<file path="config.mk">
export PLATFORM = ihp-sg13g2
export DESIGN_NAME = uart_rx_fifo
export DESIGN_NICKNAME = d
export VERILOG_FILES = /design/src/rtl/uart_pkg.sv /design/src/rtl/uart_sync_fifo.sv /design/src/rtl/uart_rx_fifo.sv
export SDC_FILE = /design/constraint.sdc
export NUM_CORES = 1
export LEC_CHECK = 0
export BUFFER_PORTS_ARGS = -buffer_cell sg13g2_buf_2
export CAP_MARGIN = 20
export CORE_MARGIN = 22
export CORE_UTILIZATION = 50
export CTS_BUF_LIST = sg13g2_buf_2
export DETAILED_ROUTE_END_ITERATION = 16
export PLACE_DENSITY_LB_ADDON = 0.08
export SETUP_SLACK_MARGIN = 0.4
export SYNTH_ARGS = -nofsm -noshare
export SYNTH_HDL_FRONTEND = slang
export SYNTH_HIERARCHICAL = 1
export SYNTH_SLANG_ARGS = --single-unit
</file>
<file path="constraint.sdc">
create_clock -name clk -period 4.7 [get_ports clk]
set_input_delay 0 -clock clk [delete_from_list [all_inputs] [get_ports clk]]
set_output_delay 0 -clock clk [all_outputs]
set_load 0.05 [all_outputs]
</file>
<file path="src/rtl/uart_pkg.sv">
// Definitions shared by the UART receiver, transmitter and rx FIFO:
// the byte width and the rx capture FSM encoding.
package uart_pkg;

    localparam int UART_DATA_W = 8;

    typedef enum logic {
        CAP_IDLE = 1'b0,
        CAP_HOLD = 1'b1
    } cap_state_t;

endpackage

</file>
<file path="src/rtl/uart_sync_fifo.sv">
// Synchronous first-word-fall-through FIFO: the head entry is always visible on o_data.
// The occupancy count is held separately from the pointers, so full and empty are never ambiguous.
module uart_sync_fifo #(
    parameter  int DEPTH = 16,
    parameter  int W     = 8,
    localparam int AW    = $clog2(DEPTH)
) (
    input  logic          clk,
    input  logic          reset,
    input  logic          i_push,
    input  logic [W-1:0]  i_data,
    input  logic          i_pop,
    input  logic          i_flush,
    output logic          o_push_acc,
    output logic [W-1:0]  o_data,
    output logic [AW:0]   o_count
);

    localparam logic [AW:0] FULL_CNT = (AW+1)'(DEPTH);

    logic [W-1:0]  r_mem [DEPTH];
    logic [AW-1:0] r_wr_ptr;
    logic [AW-1:0] r_rd_ptr;
    logic [AW:0]   r_count;
    logic          w_do_pop;
    logic          w_do_push;

    // A full FIFO still takes a byte when the head leaves in the same cycle.
    assign w_do_pop   = i_pop & (r_count != '0);
    assign w_do_push  = i_push & ((r_count != FULL_CNT) | w_do_pop);
    assign o_push_acc = w_do_push;
    assign o_data     = r_mem[r_rd_ptr];
    assign o_count    = r_count;

    always_ff @(posedge clk or posedge reset) begin
        if (reset) begin
            r_wr_ptr <= '0;
            r_rd_ptr <= '0;
            r_count  <= '0;
            for (int i = 0; i < DEPTH; i++) begin
                r_mem[i] <= '0;
            end
        end else if (i_flush) begin
            r_wr_ptr <= '0;
            r_rd_ptr <= '0;
            r_count  <= '0;
        end else begin
            if (w_do_push) begin
                r_mem[r_wr_ptr] <= i_data;
                r_wr_ptr        <= r_wr_ptr + 1'b1;
            end
            if (w_do_pop) begin
                r_rd_ptr <= r_rd_ptr + 1'b1;
            end
            if (w_do_push && !w_do_pop) begin
                r_count <= r_count + 1'b1;
            end else if (!w_do_push && w_do_pop) begin
                r_count <= r_count - 1'b1;
            end
        end
    end

endmodule

</file>
<file path="src/rtl/uart_rx_fifo.sv">
// Drains the UART receiver's byte-ready handshake into a FWFT FIFO and serves the
// bytes to the host as a valid/ready stream, with fill level and overflow status.
module uart_rx_fifo
    import uart_pkg::*;
#(
    parameter  int DEPTH     = 16,
    parameter  int AFULL_LVL = 12,
    localparam int AW        = $clog2(DEPTH)
) (
    input  logic                   clk,
    input  logic                   reset,
    input  logic                   i_rx_rdy,
    input  logic [UART_DATA_W-1:0] i_rx_dout,
    output logic                   o_rx_rdy_clr,
    output logic [UART_DATA_W-1:0] o_m_data,
    output logic                   o_m_valid,
    input  logic                   i_m_ready,
    input  logic                   i_flush,
    input  logic                   i_ovf_clr,
    output logic [AW:0]            o_count,
    output logic                   o_almost_full,
    output logic                   o_overflow,
    output cap_state_t             o_cap_state
);

    localparam logic [AW:0] AFULL_CNT = (AW+1)'(AFULL_LVL);

    cap_state_t r_state;
    cap_state_t w_state_nxt;
    logic       w_capture;
    logic       r_rx_rdy_clr;
    logic       r_overflow;
    logic       w_pop;
    logic       w_push_acc;
    logic       w_drop;
    logic [AW:0] w_count;

    // Capture FSM. HOLD masks rx_rdy for the one cycle the receiver needs to see
    // the registered clear; rx_rdy still high afterwards is a new byte.
    always_ff @(posedge clk or posedge reset) begin
        if (reset) begin
            r_state      <= CAP_IDLE;
            r_rx_rdy_clr <= 1'b0;
        end else begin
            r_state      <= w_state_nxt;
            r_rx_rdy_clr <= w_capture;
        end
    end

    always_comb begin
        w_state_nxt = r_state;
        w_capture   = 1'b0;
        case (r_state)
            CAP_IDLE: begin
                if (i_rx_rdy) begin
                    w_capture   = 1'b1;
                    w_state_nxt = CAP_HOLD;
                end
            end
            CAP_HOLD: w_state_nxt = CAP_IDLE;
        endcase
    end

    // Host stream: a byte transfers on every clock edge where o_m_valid and i_m_ready
    // are both high; o_m_data is stable while o_m_valid waits for i_m_ready.
    assign w_pop  = o_m_valid & i_m_ready;
    assign w_drop = w_capture & ~w_push_acc & ~i_flush;

    uart_sync_fifo #(
        .DEPTH (DEPTH),
        .W     (UART_DATA_W)
    ) u_fifo (
        .clk        (clk),
        .reset      (reset),
        .i_push     (w_capture),
        .i_data     (i_rx_dout),
        .i_pop      (w_pop),
        .i_flush    (i_flush),
        .o_push_acc (w_push_acc),
        .o_data     (o_m_data),
        .o_count    (w_count)
    );

    // A drop in the same cycle as a clear request leaves the flag set.
    always_ff @(posedge clk or posedge reset) begin
        if (reset) begin
            r_overflow <= 1'b0;
        end else if (w_drop) begin
            r_overflow <= 1'b1;
        end else if (i_ovf_clr) begin
            r_overflow <= 1'b0;
        end
    end

    assign o_rx_rdy_clr  = r_rx_rdy_clr;
    assign o_m_valid     = (w_count != '0);
    assign o_count       = w_count;
    assign o_almost_full = (w_count >= AFULL_CNT);
    assign o_overflow    = r_overflow;
    assign o_cap_state   = r_state;

endmodule

</file>
# Word level (Yosys, flattened, before mapping)
# Cells that the tools add are included.
# classes
mux	18
bitwise	11
n_lt_le_gt_ge	4
reduce_logical	11
eq_ne	1
add_sub_neg	4
# op_table
op	n
128-bit bitwise mux	1
8-bit binary-select mux with 4-bit select	1
8-bit demux with 4-bit select	1
8-bit 2-to-1 mux	3
4-bit 2-to-1 mux	4
5-bit 2-to-1 mux	3
5-bit >= comparator, second input constant	2
4-bit NOT with 5-bit output	2
4-bit by 1-bit adder with 4-bit output, second input constant	2
2-bit nonzero test	3
5-bit by 1-bit adder with 5-bit output, second input constant	1
1-bit AND	5
5-bit by 4-bit >= comparator with 1-bit output, second input constant	1
5-bit by 1-bit less-than comparator with 1-bit output, second input constant	1
5-bit inequality test, second input constant	1
5-bit nonzero test	1
5-bit by 1-bit subtractor with 5-bit output, second input constant	1
1-bit 2-to-1 mux	4
1-bit logical AND	3
1-bit NOT	3
3-bit nonzero test	1
1-bit zero test	2
1-bit case mux with 2 select lines	1
2-bit AND reduction	1
1-bit bitwise OR	1
# totals
output_inout_bits	18
regBits	144
in_bits	14
elab_cells	71

# Longest topological paths before layout
# Gate-level depths: netlist of run 1.
# depth
depth_word	10
depth_mapped	8
ltp_nobuf	7

# Modules after synthesis
# The synthesis of run 1 kept the hierarchy.
# by_module_without_submodules
module	cells_each	area_each_um2	n_inst
uart_sync_fifo	458	12408.6	1
uart_rx_fifo	14	210.5	1

# Worst setup path after synthesis of run 1
# Ideal clock, no wire load.
# synth_path
path_kind	register to register
startpoint	reg u_fifo.r_count[4] (netlist: u_fifo/o_count[4])
endpoint	reg u_fifo/r_mem[0] (netlist name)
required_time_ns	4.578
path_stages_with_launch	9
arrival_time_ns	1.275
slack_ns	3.303
synth_period_minus_slack_ns	1.397
n_path_buf	1
cell_sequence	dfrbpq_1 nor4_2 a21oi_1 nand2b_1 nor2_2 nor2_2 nand2_2 buf_8 mux2_1
# synth_via
elab_chain_cells	6
word_cells_on_any_way	7
# synth_lines
item	line_no	text
start, declared	uart_sync_fifo.sv:24	logic [AW:0] r_count;
start signal, assigned	uart_sync_fifo.sv:56	r_count <= r_count + 1'b1;
start signal, assigned	uart_sync_fifo.sv:58	r_count <= r_count - 1'b1;
5-bit nonzero test	uart_rx_fifo.sv:96	assign o_m_valid = (w_count != '0);
1-bit AND	uart_rx_fifo.sv:66	assign w_pop = o_m_valid & i_m_ready;
net w_pop	uart_rx_fifo.sv:33	logic w_pop;
1-bit AND	uart_sync_fifo.sv:29	assign w_do_pop = i_pop & (r_count != '0);
1-bit bitwise OR	uart_sync_fifo.sv:30	assign w_do_push = i_push & ((r_count != FULL_CNT) | w_do_pop);
1-bit AND	uart_sync_fifo.sv:30	
2-bit AND reduction (no line)	-	
end signal, assigned by index	uart_sync_fifo.sv:49	r_mem[r_wr_ptr] <= i_data;
end, declared	uart_sync_fifo.sv:21	logic [W-1:0] r_mem [DEPTH];
# The timed path passes the listed nets, and every way through them passes these cells.
# A chain may end at the register's enable or synchronous reset.

# Worst setup path after layout of run 1
# layout_path
startpoint	reg u_fifo.r_rd_ptr[0]
endpoint	out o_m_data[1]
# layout_via
elab_chain_cells	4
# layout_lines
item	line_no	text
start, declared	uart_sync_fifo.sv:23	logic [AW-1:0] r_rd_ptr;
start signal, assigned	uart_sync_fifo.sv:53	r_rd_ptr <= r_rd_ptr + 1'b1;
4-bit NOT with 5-bit output (implied by the code)	uart_sync_fifo.sv:32	assign o_data = r_mem[r_rd_ptr];
8-bit binary-select mux with 4-bit select	uart_sync_fifo.sv:32	
8-bit 2-to-1 mux (implied by the code) (2 in series)	uart_sync_fifo.sv:32	
end, declared	uart_rx_fifo.sv:15	output logic [UART_DATA_W-1:0] o_m_data,
# Every way passes these cells. The select of a mux whose other input is x is not followed.

==> results.yml, run 1 <==
worst_setup_path:
  slowest_delay_ns: 0.40
  path_class: "flip-flop to primary output"
  r2r_cells: 7
  crit_arrival_ns: 2.35
  crit_path_start_kind: "flip-flop"
  worstSetupEndpoint: "o_m_data[1]"
  path_cells: "buf_1 > buf_1 > buf_1 > mux4_1 > mux4_1 > buf_2"
  r2r_start: "u_fifo/o_count[1]"
  critPathLaunch: "u_fifo/r_rd_ptr[0]"
  slowest_stage: "buf_1"
  end_kind: "primary output"
  crit_cells: 6
  crit_top_cell: "buf_1"
  crit_required_ns: 4.70
  critical_path_buf_inv_count: 4
  worstReg2RegEnd: "u_fifo/r_mem[31]"
  path_max_fanout: 8
  r2r_slack_ns: 2.92
  worst_path_dominant_cell_family: "buffers and inverters"
floorplan:
  die_w_um: 203
  io_pins: 32
  die_area_sq_um: 41200
  core_sq_um: 24500
  initial_utilization_pct: 51.4
  fp-row-count: 41
  num_tap_cells: 0
  fp.dieH_um: 203
placement:
  place_area_sq_um: 12600
  gp_congestion: 0.512
  io_buffers: 31
  dp_hpwl_um: 14700
clock_network:
  insertion_delay_ns: 0.45
  cts_resized: 0
  cts_hold_buf: 13
  clockBufferDepth: 3
  cts_tree: "built"
  postCtsSetupRepairBufs: 0
  cts_max_level: 5
  cts_inserted_buffers: 49
  clkTransAtPathRegs_ns: 0.05
  root_buffer: "buf_2"
  clock_sinks: 143
power:
  power_mw: 2.72
  irDropWorstVdd_uv: 1370
  p_per_area_nw_per_um2: 204
  p_leak_nw: 779
final_layout:
  drive_gt1_share_pct: 16.2
  final_nets: 586
  syn_to_final_growth_pct: 5.49
  n_antenna_cell: 0
  final_core_util_pct: 54.2
  final_area_sq_um: 13300
timing:
  drv_fanout: 1
  worst_pin_slew_ns: 0.509
  rsz0062_at_grt: "false"
  clock.fmax_mhz: 426
  finClkSkew_ns: 0.0161
  finalHoldViolations: 0
  slew_viol_final: 0
  setup_viol: 0
  setup_tns_ns: 0
  period_share_pct: 49.9
  period_minus_slack_ns: 2.35
  slew_headroom_pct: 79.7
logic_synthesis:
  synth-seq-area-share_pct: 55.5
  synth_area_per_cell_sq_um: 26.7
  ys.flop_type: "dfrbpq_1"
  ys_ff_latch: 143
  netlist_area_sq_um: 12600
  synth_fp_nets: 486
  synthCells: 472
  synth.distinct_cells: 32
  ys_warn_count: 4
drt:
  vias: 3974
  wl_per_cell_um: 35.9
  finalWirelength_um: 21000
  ant_nets: 0
  drt_iter0_markers: 115
  vias_per_cell: 6.79
  first_pass_iters: 4
  drc_errors: 0
job:
  maxCapViolCount: 0
global_routing:
  grt_pass1_vias: 4566
  grt_pass1_wl_um: 32400
  grt_max_degree: 17
  grt.overflow.total: 0
  antenna_found_initial: 0
  grtUsageTotal_pct: 6.97
run_status:
  status: "complete, but fails checks"
  violations: "fanout limit"
worst_hold_path:
  hold_class: "input port to flip-flop"
-- layout make-up --
type / instances / area, sq um
Clock buffer: 49 / 445
Clock inverter: 15 / 81.6
Fill cell: 1260 / 11200
Inverter: 11 / 59.9
Multi-Input combinational cell: 267 / 4820
Sequential cell: 143 / 7010
Timing Repair Buffer: 100 / 900
-- state kept, by name, summed over array words and instances (netlist names) --
register	flops
o_overflow	1
u_fifo/o_count	5
u_fifo/r_wr_ptr	4
u_fifo/r_rd_ptr	4
u_fifo/r_mem	128
o_rx_rdy_clr	1
-- worst min-delay path, delay by kind of cell --
family | cells | cell delay, ns
buffers and inverters | 2 | 0.45
AO/OA/AOI/OAI | 1 | 0.04
-- placed cells by master, fill, tap and decap left out --
| master | Yosys | final |
|---|---|---|
| o21ai_1 | 4 | 4 |
| nand2_1 | 20 | 20 |
| a21oi_1 | 5 | 5 |
| nor4_2 | 3 | 3 |
| buf_2 | 5 | 80 |
| and2_1 | 1 | 1 |
| nor2_1 | 16 | 16 |
| xnor2_1 | 6 | 6 |
| or4_2 | 1 | 1 |
| mux4_1 | 38 | 38 |
| nand3_1 | 2 | 2 |
| nand2_2 | 4 | 4 |
| a21o_1 | 2 | 2 |
| a21oi_2 | 1 | 1 |
| and3_1 | 3 | 3 |
| a22oi_1 | 3 | 3 |
| xor2_1 | 5 | 5 |
| nand4_1 | 1 | 1 |
| dfrbpq_1 | 143 | 143 |
| buf_1 | 24 | 56 |
| nand2b_1 | 2 | 2 |
| mux2_1 | 131 | 131 |
| inv_1 | 11 | 26 |
| dlygate4sd3_1 | 0 | 13 |
| nor2_2 | 3 | 3 |
| nor4_1 | 1 | 1 |
| nor3_1 | 5 | 5 |
| nor3_2 | 3 | 3 |
| nor2b_1 | 5 | 5 |
| or2_1 | 2 | 2 |
-- stage by stage --
stage                     hold slack [ns]  setup slack [ns]  std cells
after floorplan                     0.115              2.09        472
after detailed placement            0.179              2.82        508
after global placement              0.169              2.85        508
after global routing               0.0313              2.17        585
after CTS                          0.0629              2.32        585
final                              0.0836              2.35        585
-- how the worst min path moves through the flow --
stage                     startpoint                 end  slack, ns  depth (start not counted)
after global placement       i_flush  u_fifo/r_wr_ptr[1]       0.17                          2
final                        i_flush  u_fifo/r_wr_ptr[1]       0.08                          3
after detailed placement     i_flush  u_fifo/r_wr_ptr[1]       0.18                          2
after CTS                    i_flush  u_fifo/r_wr_ptr[1]       0.06                          3
after floorplan             i_rx_rdy        o_rx_rdy_clr       0.12                          1
after global routing         i_flush  u_fifo/r_wr_ptr[1]       0.03                          3
-- cell families after synthesis --
group / after synthesis / share of synthesized area [%]
multiplexers: 169 / 30.3
flip-flops: 143 / 55.5
XOR/XNOR: 11 / 1.27
buffers and inverters: 62 / 6.28
AND/OR/NAND/NOR: 72 / 5.41
AO/OA/AOI/OAI: 15 / 1.22
-- synth_stat cells, drive strengths merged, types with 3 or more instances --
library cell	instances	area (sq um)
xor2	5	72.6
nor2	19	149
buf	51	733
nor2b	5	45.4
mux4	38	1450
a22oi	3	32.5
dfrbpq	143	7010
nor3	8	94.3
o21ai	4	36.3
nor4	4	76.2
mux2	131	2380
xnor2	6	87.1
a21oi	6	59.9
inv	11	59.9
and3	3	38.1
nand2	24	189
-- routing by layer --
layer   track usage [%]  vias to the layer above  routed length [um]
Metal1                -                     2046                   -
Metal2             15.8                     1904               10500
Metal3             12.4                       24               10300
Metal4                0                        0                 206
Metal5                0                        -                   0
-- power breakdown --
part	internal, mW	total, mW	switching [mW]
Combinational	0.209	0.411	0.201
Clock	0.215	0.523	0.308
Sequential	1.75	1.79	0.0366
Total	2.18	2.72	0.546
Power figures use the tool's default switching activity.
==> run 2, diff against run 1 <==
--- a/config.mk
+++ b/config.mk
@@ -5,6 +5,7 @@
 export SDC_FILE = /design/constraint.sdc
 export NUM_CORES = 1
 export LEC_CHECK = 0
+export ABC_AREA = 1
 export BUFFER_PORTS_ARGS = -buffer_cell sg13g2_buf_2
 export CAP_MARGIN = 20
 export CORE_MARGIN = 22
==> constraint.sdc (replaced) <==
create_clock -name clk -period 2 [get_ports clk]
set_input_delay 0 -clock clk [delete_from_list [all_inputs] [get_ports clk]]
set_output_delay 0 -clock clk [all_outputs]
set_load 0.05 [all_outputs]
==> run 2 against run 1 <==
Effect of this change: the flow still finishes with violations (fanout limit); via count grew 59%; power grew to 2.8 times the previous value; clock power rose by 140%; final cell count increased by 73%; sequential power is 140% higher; global-route usage is 1.7 points higher; flip-flop and latch count is the same; worst hold slack gained 0.017 ns; count of clock-buffer cells in the layout unchanged; first-iteration DRC count increased to 2.9 times the previous value; final area rose by 16%; critical endpoint is now u_fifo/r_rd_ptr[3].
==> results.yml, run 2 <==
run_status:
  status: "complete, but fails checks"
  violations: "fanout limit"
worst_setup_path:
  r2r_slack_ns: 0.23
  r2r_cells: 19
  path_max_fanout: 5
  worstReg2RegEnd: "u_fifo/r_rd_ptr[3]"
  crit_required_ns: 2.32
  crit_path_start_kind: "flip-flop"
  r2r_start: "u_fifo/r_rd_ptr[1]"
  crit_arrival_ns: 2.09
  path_class: "flip-flop to flip-flop"
  end_kind: "flip-flop"
drt:
  drt_iter0_markers: 333
  drc_errors: 0
  finalWirelength_um: 27200
  wl_metal3_um: 12100
  vias_per_cell: 6.26
  vias: 6332
  first_pass_iters: 5
  wl_metal2_um: 14200
  ant_nets: 0
  wl_metal4_um: 945
  top_layer_used: "Metal5"
  wl_per_cell_um: 26.9
clock_network:
  cts_inserted_buffers: 49
  clkTransAtPathRegs_ns: 0.05
  clockBufferDepth: 3
  root_buffer: "buf_2"
  clock_sinks: 143
  cts_tree: "built"
  cts_max_level: 5
  insertion_delay_ns: 0.45
placement:
  dpl_worst_slack_ns: 0.214
  dp_hpwl_um: 18900
  io_buffers: 31
  gp_congestion: 0.501
power:
  intPower_mw: 5.57
  irDropWorstVdd_uv: 15900
  p_leak_nw: 661
  seqPwrFrac_pct: 56.3
  switching_share_pct: 27.4
  p_comb_share_pct: 27.4
  p_clk_share_pct: 16.3
  p_switching_mw: 2.10
  p_per_area_nw_per_um2: 497
floorplan:
  fp.dieH_um: 203
  core_sq_um: 24600
  io_pins: 32
  die_w_um: 203
  initial_utilization_pct: 51.4
  fp-row-count: 41
  num_tap_cells: 0
  die_area_sq_um: 41300
logic_synthesis:
  ys_warn_count: 4
  ys.flop_type: "dfrbpq_1"
  synth.distinct_cells: 27
  synthCells: 783
  synth-seq-area-share_pct: 55.3
  ys_ff_latch: 143
  synthMostInstantiatedCell: "o21ai_1"
  yosys.area.top_type: "dfrbpq_1"
  synth_commonest_cells: "o21ai_1, dfrbpq_1, nand2_1"
  netlist_area_sq_um: 12700
  synth_fp_nets: 797
  synth_area_per_cell_sq_um: 16.2
  synth_area_leaders: "dfrbpq_1, o21ai_1, nand2_1, nor2_1, nand2_2"
  netlist.area_leader.share_pct: 55.3
worst_hold_path:
  holdPathStages: 3
  hold_path.startpoint: "i_flush"
  min_to: "u_fifo/r_rd_ptr[1]"
  hold_class: "input port to flip-flop"
timing:
  worst_pin_slew_ns: 0.293
  clock.fmax_mhz: 565
  period_share_pct: 88.6
  fin_ws_ns: 0.229
  setup_viol: 0
  finalHoldViolations: 0
  rsz0062_at_grt: "true"
  drv_fanout: 1
  hold_ws_ns: 0.101
  slew_headroom_pct: 88.3
  finClkSkew_ns: 0.0201
  period_minus_slack_ns: 1.77
  setup_tns_ns: 0
  slew_viol_final: 0
final_layout:
  final_common_cell: "o21ai_1"
  final_cell_mix: "o21ai_1, dfrbpq_1, nand2_1, buf_1, buf_2"
  n_antenna_cell: 0
  largest_reg_flops: 128
  largest_register: "u_fifo/r_mem"
  syn_to_final_growth_pct: 21.8
  drive_gt1_share_pct: 27.0
  final_core_util_pct: 62.7
  final_nets: 1013
global_routing:
  grtUsageTotal_pct: 8.66
  grt_max_degree: 17
  grt.overflow.total: 0
  grt_pass1_vias: 6240
  antenna_found_initial: 0
  grt_pass1_wl_um: 41700
job:
  maxCapViolCount: 0
-- run 2: cell types whose count changed after synthesis, sizes merged, moves of 38 or more --
| cell | change |
|---|---|
| inv | +45 |
| mux2 | -131 |
| mux4 | -38 |
| nand2 | +148 |
| nor2 | +78 |
| o21ai | +172 |
-- run 2: how the worst max path moves through the flow --
| stage | from | end | depth (start not counted) |
|---|---|---|---|
| floorplan | u_fifo/o_count[4] | u_fifo/r_mem[72] | 13 |
| global placement | u_fifo/o_count[4] | u_fifo/r_mem[15] | 13 |
| detailed placement | u_fifo/o_count[4] | u_fifo/r_mem[92] | 14 |
| CTS | u_fifo/r_rd_ptr[0] | o_m_data[2] | 10 |
| global route | u_fifo/r_rd_ptr[1] | u_fifo/r_rd_ptr[3] | 19 |
| finish | u_fifo/r_rd_ptr[1] | u_fifo/r_rd_ptr[3] | 19 |
-- run 2: area by class of cell --
type,count,area (sq um)
Sequential cell,143,7020
Timing Repair Buffer,207,2510
Inverter,56,361
Clock buffer,49,445
Clock inverter,15,81.6
Fill cell,1283,9190
Multi-Input combinational cell,542,5020
-- run 2: layer usage --
metal / vias up / GRT usage, %
Metal1: 3138 / -
Metal2: 3048 / 21.2
Metal3: 144 / 14.1
Metal4: 2 / 0.139
Metal5: - / 0
-- run 2: critical path, cell delays in order (launching register included) --
cell	delay (ns)
dfrbpq_2	0.23
inv_2	0.04
buf_1	0.07
buf_1	0.08
buf_1	0.07
buf_1	0.07
buf_1	0.07
buf_1	0.07
buf_1	0.06
buf_1	0.07
buf_1	0.06
buf_1	0.07
buf_1	0.07
buf_1	0.07
buf_1	0.07
buf_1	0.07
nor2_1	0.16
nand2_1	0.11
o21ai_1	0.10
a21oi_1	0.05
-- run 2: logic make-up (layout without fill, tap and decap cells) --
group | after synthesis | after routing | synth area share [%]
AND/OR/NAND/NOR | 334 | 334 | 22.4
XOR/XNOR | 2 | 2 | 0.229
buffers and inverters | 98 | 327 | 7.15
flip-flops | 143 | 143 | 55.3
AO/OA/AOI/OAI | 206 | 206 | 14.9
-- run 2: per-stage QoR --
step	instances	instance area (sq um)	total power, mW
floorplan	783	12700	5.48
global placement	871	13100	5.95
detailed placement	871	13100	5.98
CTS	969	14400	7.43
global route	1012	15400	7.98
finish	1012	15400	7.67
-- run 2: repair_timing --
action	CTS	global route
setup endpoints to repair	132	139
pin swaps	16	30
resized for setup	65	119
hold buffers	14	0
endpoints found under the hold margin	75	0
setup buffers	20	43
-- run 2: power groups by stage --
| stage | logic, mW | registers [mW] | clock network (mW) |
|---|---|---|---|
| after detailed placement | 1.61 | 4.37 | 0 |
| after global routing | 2.27 | 4.33 | 1.39 |
| after global placement | 1.59 | 4.36 | 0 |
| final | 2.10 | 4.32 | 1.25 |
| after floorplan | 1.07 | 4.41 | 0 |
| after CTS | 1.87 | 4.31 | 1.24 |
==> run 3, diff against run 2 <==
--- a/config.mk
+++ b/config.mk
@@ -8,8 +8,10 @@
 export ABC_AREA = 1
 export BUFFER_PORTS_ARGS = -buffer_cell sg13g2_buf_2
 export CAP_MARGIN = 20
+export CELL_PAD_IN_SITES_DETAIL_PLACEMENT = 0
+export CELL_PAD_IN_SITES_GLOBAL_PLACEMENT = 1
 export CORE_MARGIN = 22
-export CORE_UTILIZATION = 50
+export CORE_UTILIZATION = 45
 export CTS_BUF_LIST = sg13g2_buf_2
 export DETAILED_ROUTE_END_ITERATION = 16
 export PLACE_DENSITY_LB_ADDON = 0.08
==> run 3 against run 2 <==
Effect of this change: the run still ends with fanout limit unresolved; worst hold slack better by 0.0027 ns; combinational power up 4%; clock power about the same; largest cell class unchanged.
==> results.yml, run 3 (synthesized netlist as in run 2, its figures left out) <==
run_status:
  status: "complete, but fails checks"
  violations: "fanout limit"
timing:
  drv_fanout: 1
  hold_ws_ns: 0.103
  worst_pin_slew_ns: 0.354
  finClkSkew_ns: 0.0161
  setup_tns_ns: 0
  clock.fmax_mhz: 627
  rsz0062_at_grt: "true"
  slew_viol_final: 0
  slew_headroom_pct: 85.9
  setup_viol: 0
  finalHoldViolations: 0
  period_minus_slack_ns: 1.60
  period_share_pct: 79.8
floorplan:
  die_area_sq_um: 44800
  io_pins: 32
  die_w_um: 212
  initial_utilization_pct: 45.5
  fp.dieH_um: 212
  core_sq_um: 27900
  fp-row-count: 44
  num_tap_cells: 0
final_layout:
  final_cell_mix: "o21ai_1, dfrbpq_1, nand2_1, buf_2, buf_1"
  multi_input_area_sq_um: 4990
  syn_to_final_growth_pct: 18.0
  stdcell_count: 999
  final_nets: 1000
  ff_latch_area_sq_um: 7020
  num-fill-cells: 1638
  drive_gt1_share_pct: 25.6
  largest_reg_flops: 128
  largest_register: "u_fifo/r_mem"
  final_common_cell: "o21ai_1"
  n_antenna_cell: 0
worst_setup_path:
  crit_required_ns: 2.00
  crit_path_start_kind: "flip-flop"
  crit_arrival_ns: 1.60
  r2r_cells: 14
  path_class: "flip-flop to primary output"
  path_max_fanout: 8
  r2r_slack_ns: 0.48
  end_kind: "primary output"
worst_hold_path:
  holdPathStages: 4
  hold_class: "input port to flip-flop"
clock_network:
  root_buffer: "buf_2"
  cts_max_level: 5
  clockBufferDepth: 3
  cts_inserted_buffers: 49
  insertion_delay_ns: 0.45
  clkTransAtPathRegs_ns: 0.06
  cts_tree: "built"
  clock_sinks: 143
placement:
  dp.cells: 871
  io_buffers: 31
  dp_hpwl_um: 20500
  gp_congestion: 0.520
global_routing:
  grt.overflow.total: 0
  antenna_found_initial: 0
  grtUsageTotal_pct: 8.46
  grt_pass1_vias: 6177
  grt_pass1_wl_um: 42800
  grt_max_degree: 17
drt:
  drt_iter0_markers: 329
  first_pass_iters: 4
  vias_per_cell: 6.23
  vias: 6219
  finalWirelength_um: 28100
  drc_errors: 0
  wl_per_cell_um: 28.1
  ant_nets: 0
power:
  p_per_area_nw_per_um2: 518
  p_leak_nw: 873
  irDropWorstVdd_uv: 7990
job:
  maxCapViolCount: 0
-- run 3: cell count changes in the layout (fill, tap and decap cells not counted), sizes merged --
cell         previous run  this run
buf                   242       228
dlygate4sd3            14        15
-- run 3: routing by layer --
layer / vias up / global-route usage [%] / routed length, um
Metal5: - / 0 / 0
Metal4: 0 / 0 / 1260
Metal2: 2927 / 21.3 / 14200
Metal1: 3112 / - / -
Metal3: 180 / 13.4 / 12600
-- run 3: through the flow --
step | setup WS (ns) | instance area [sq um] | power (mW) | util (%)
floorplan | 0.356 | 12700 | 5.48 | -
global placement | 0.256 | 13100 | 6.02 | 47.2
detailed placement | 0.203 | 13100 | 6.03 | 47.2
CTS | 0.360 | 14500 | 7.57 | 52.1
global route | 0.239 | 14900 | 8.11 | 53.6
finish | 0.404 | 14900 | 7.74 | 53.6
-- run 3: critical path, cell delays in order (launching register included) --
cell,delay [ns]
dfrbpq_1,0.25
inv_2,0.17
buf_2,0.17
nand2_1,0.07
nand3_1,0.05
nand3_1,0.08
nor2b_1,0.08
a22oi_1,0.15
buf_8,0.14
-- run 3: final timing paths --
check,startpoint,to
setup / recovery,u_fifo/r_rd_ptr[2],o_m_data[6]
hold / removal,i_rx_rdy,o_rx_rdy_clr
setup reg to reg,u_fifo/o_count[3],u_fifo/r_mem[59]
hold reg to reg,u_fifo/r_mem[32],u_fifo/r_mem[32]
max in group asynchronous,reset,u_fifo/r_mem[80]
min in group asynchronous,reset,o_overflow
-- run 3: report_power, final --
group          internal, mW  switching (mW)
logic                 0.921            1.27
registers              4.20           0.113
clock network         0.505           0.732
total                  5.62            2.12
-- run 3: cell type report --
class | instances | share of cell area (%)
Inverter | 56 | 2.39
Clock buffer | 49 | 2.98
Sequential cell | 143 | 47.0
Multi-Input combinational cell | 542 | 33.4
Timing Repair Buffer | 194 | 13.7
Clock inverter | 15 | 0.546
-- run 3: timing repair --
item,CTS,global route
hold buffers,15,0
setup buffers,22,27
endpoints found under the setup margin,125,117
cloned,0,0
endpoints found under the hold margin,68,0
pin swaps,14,10
resized for setup,78,40
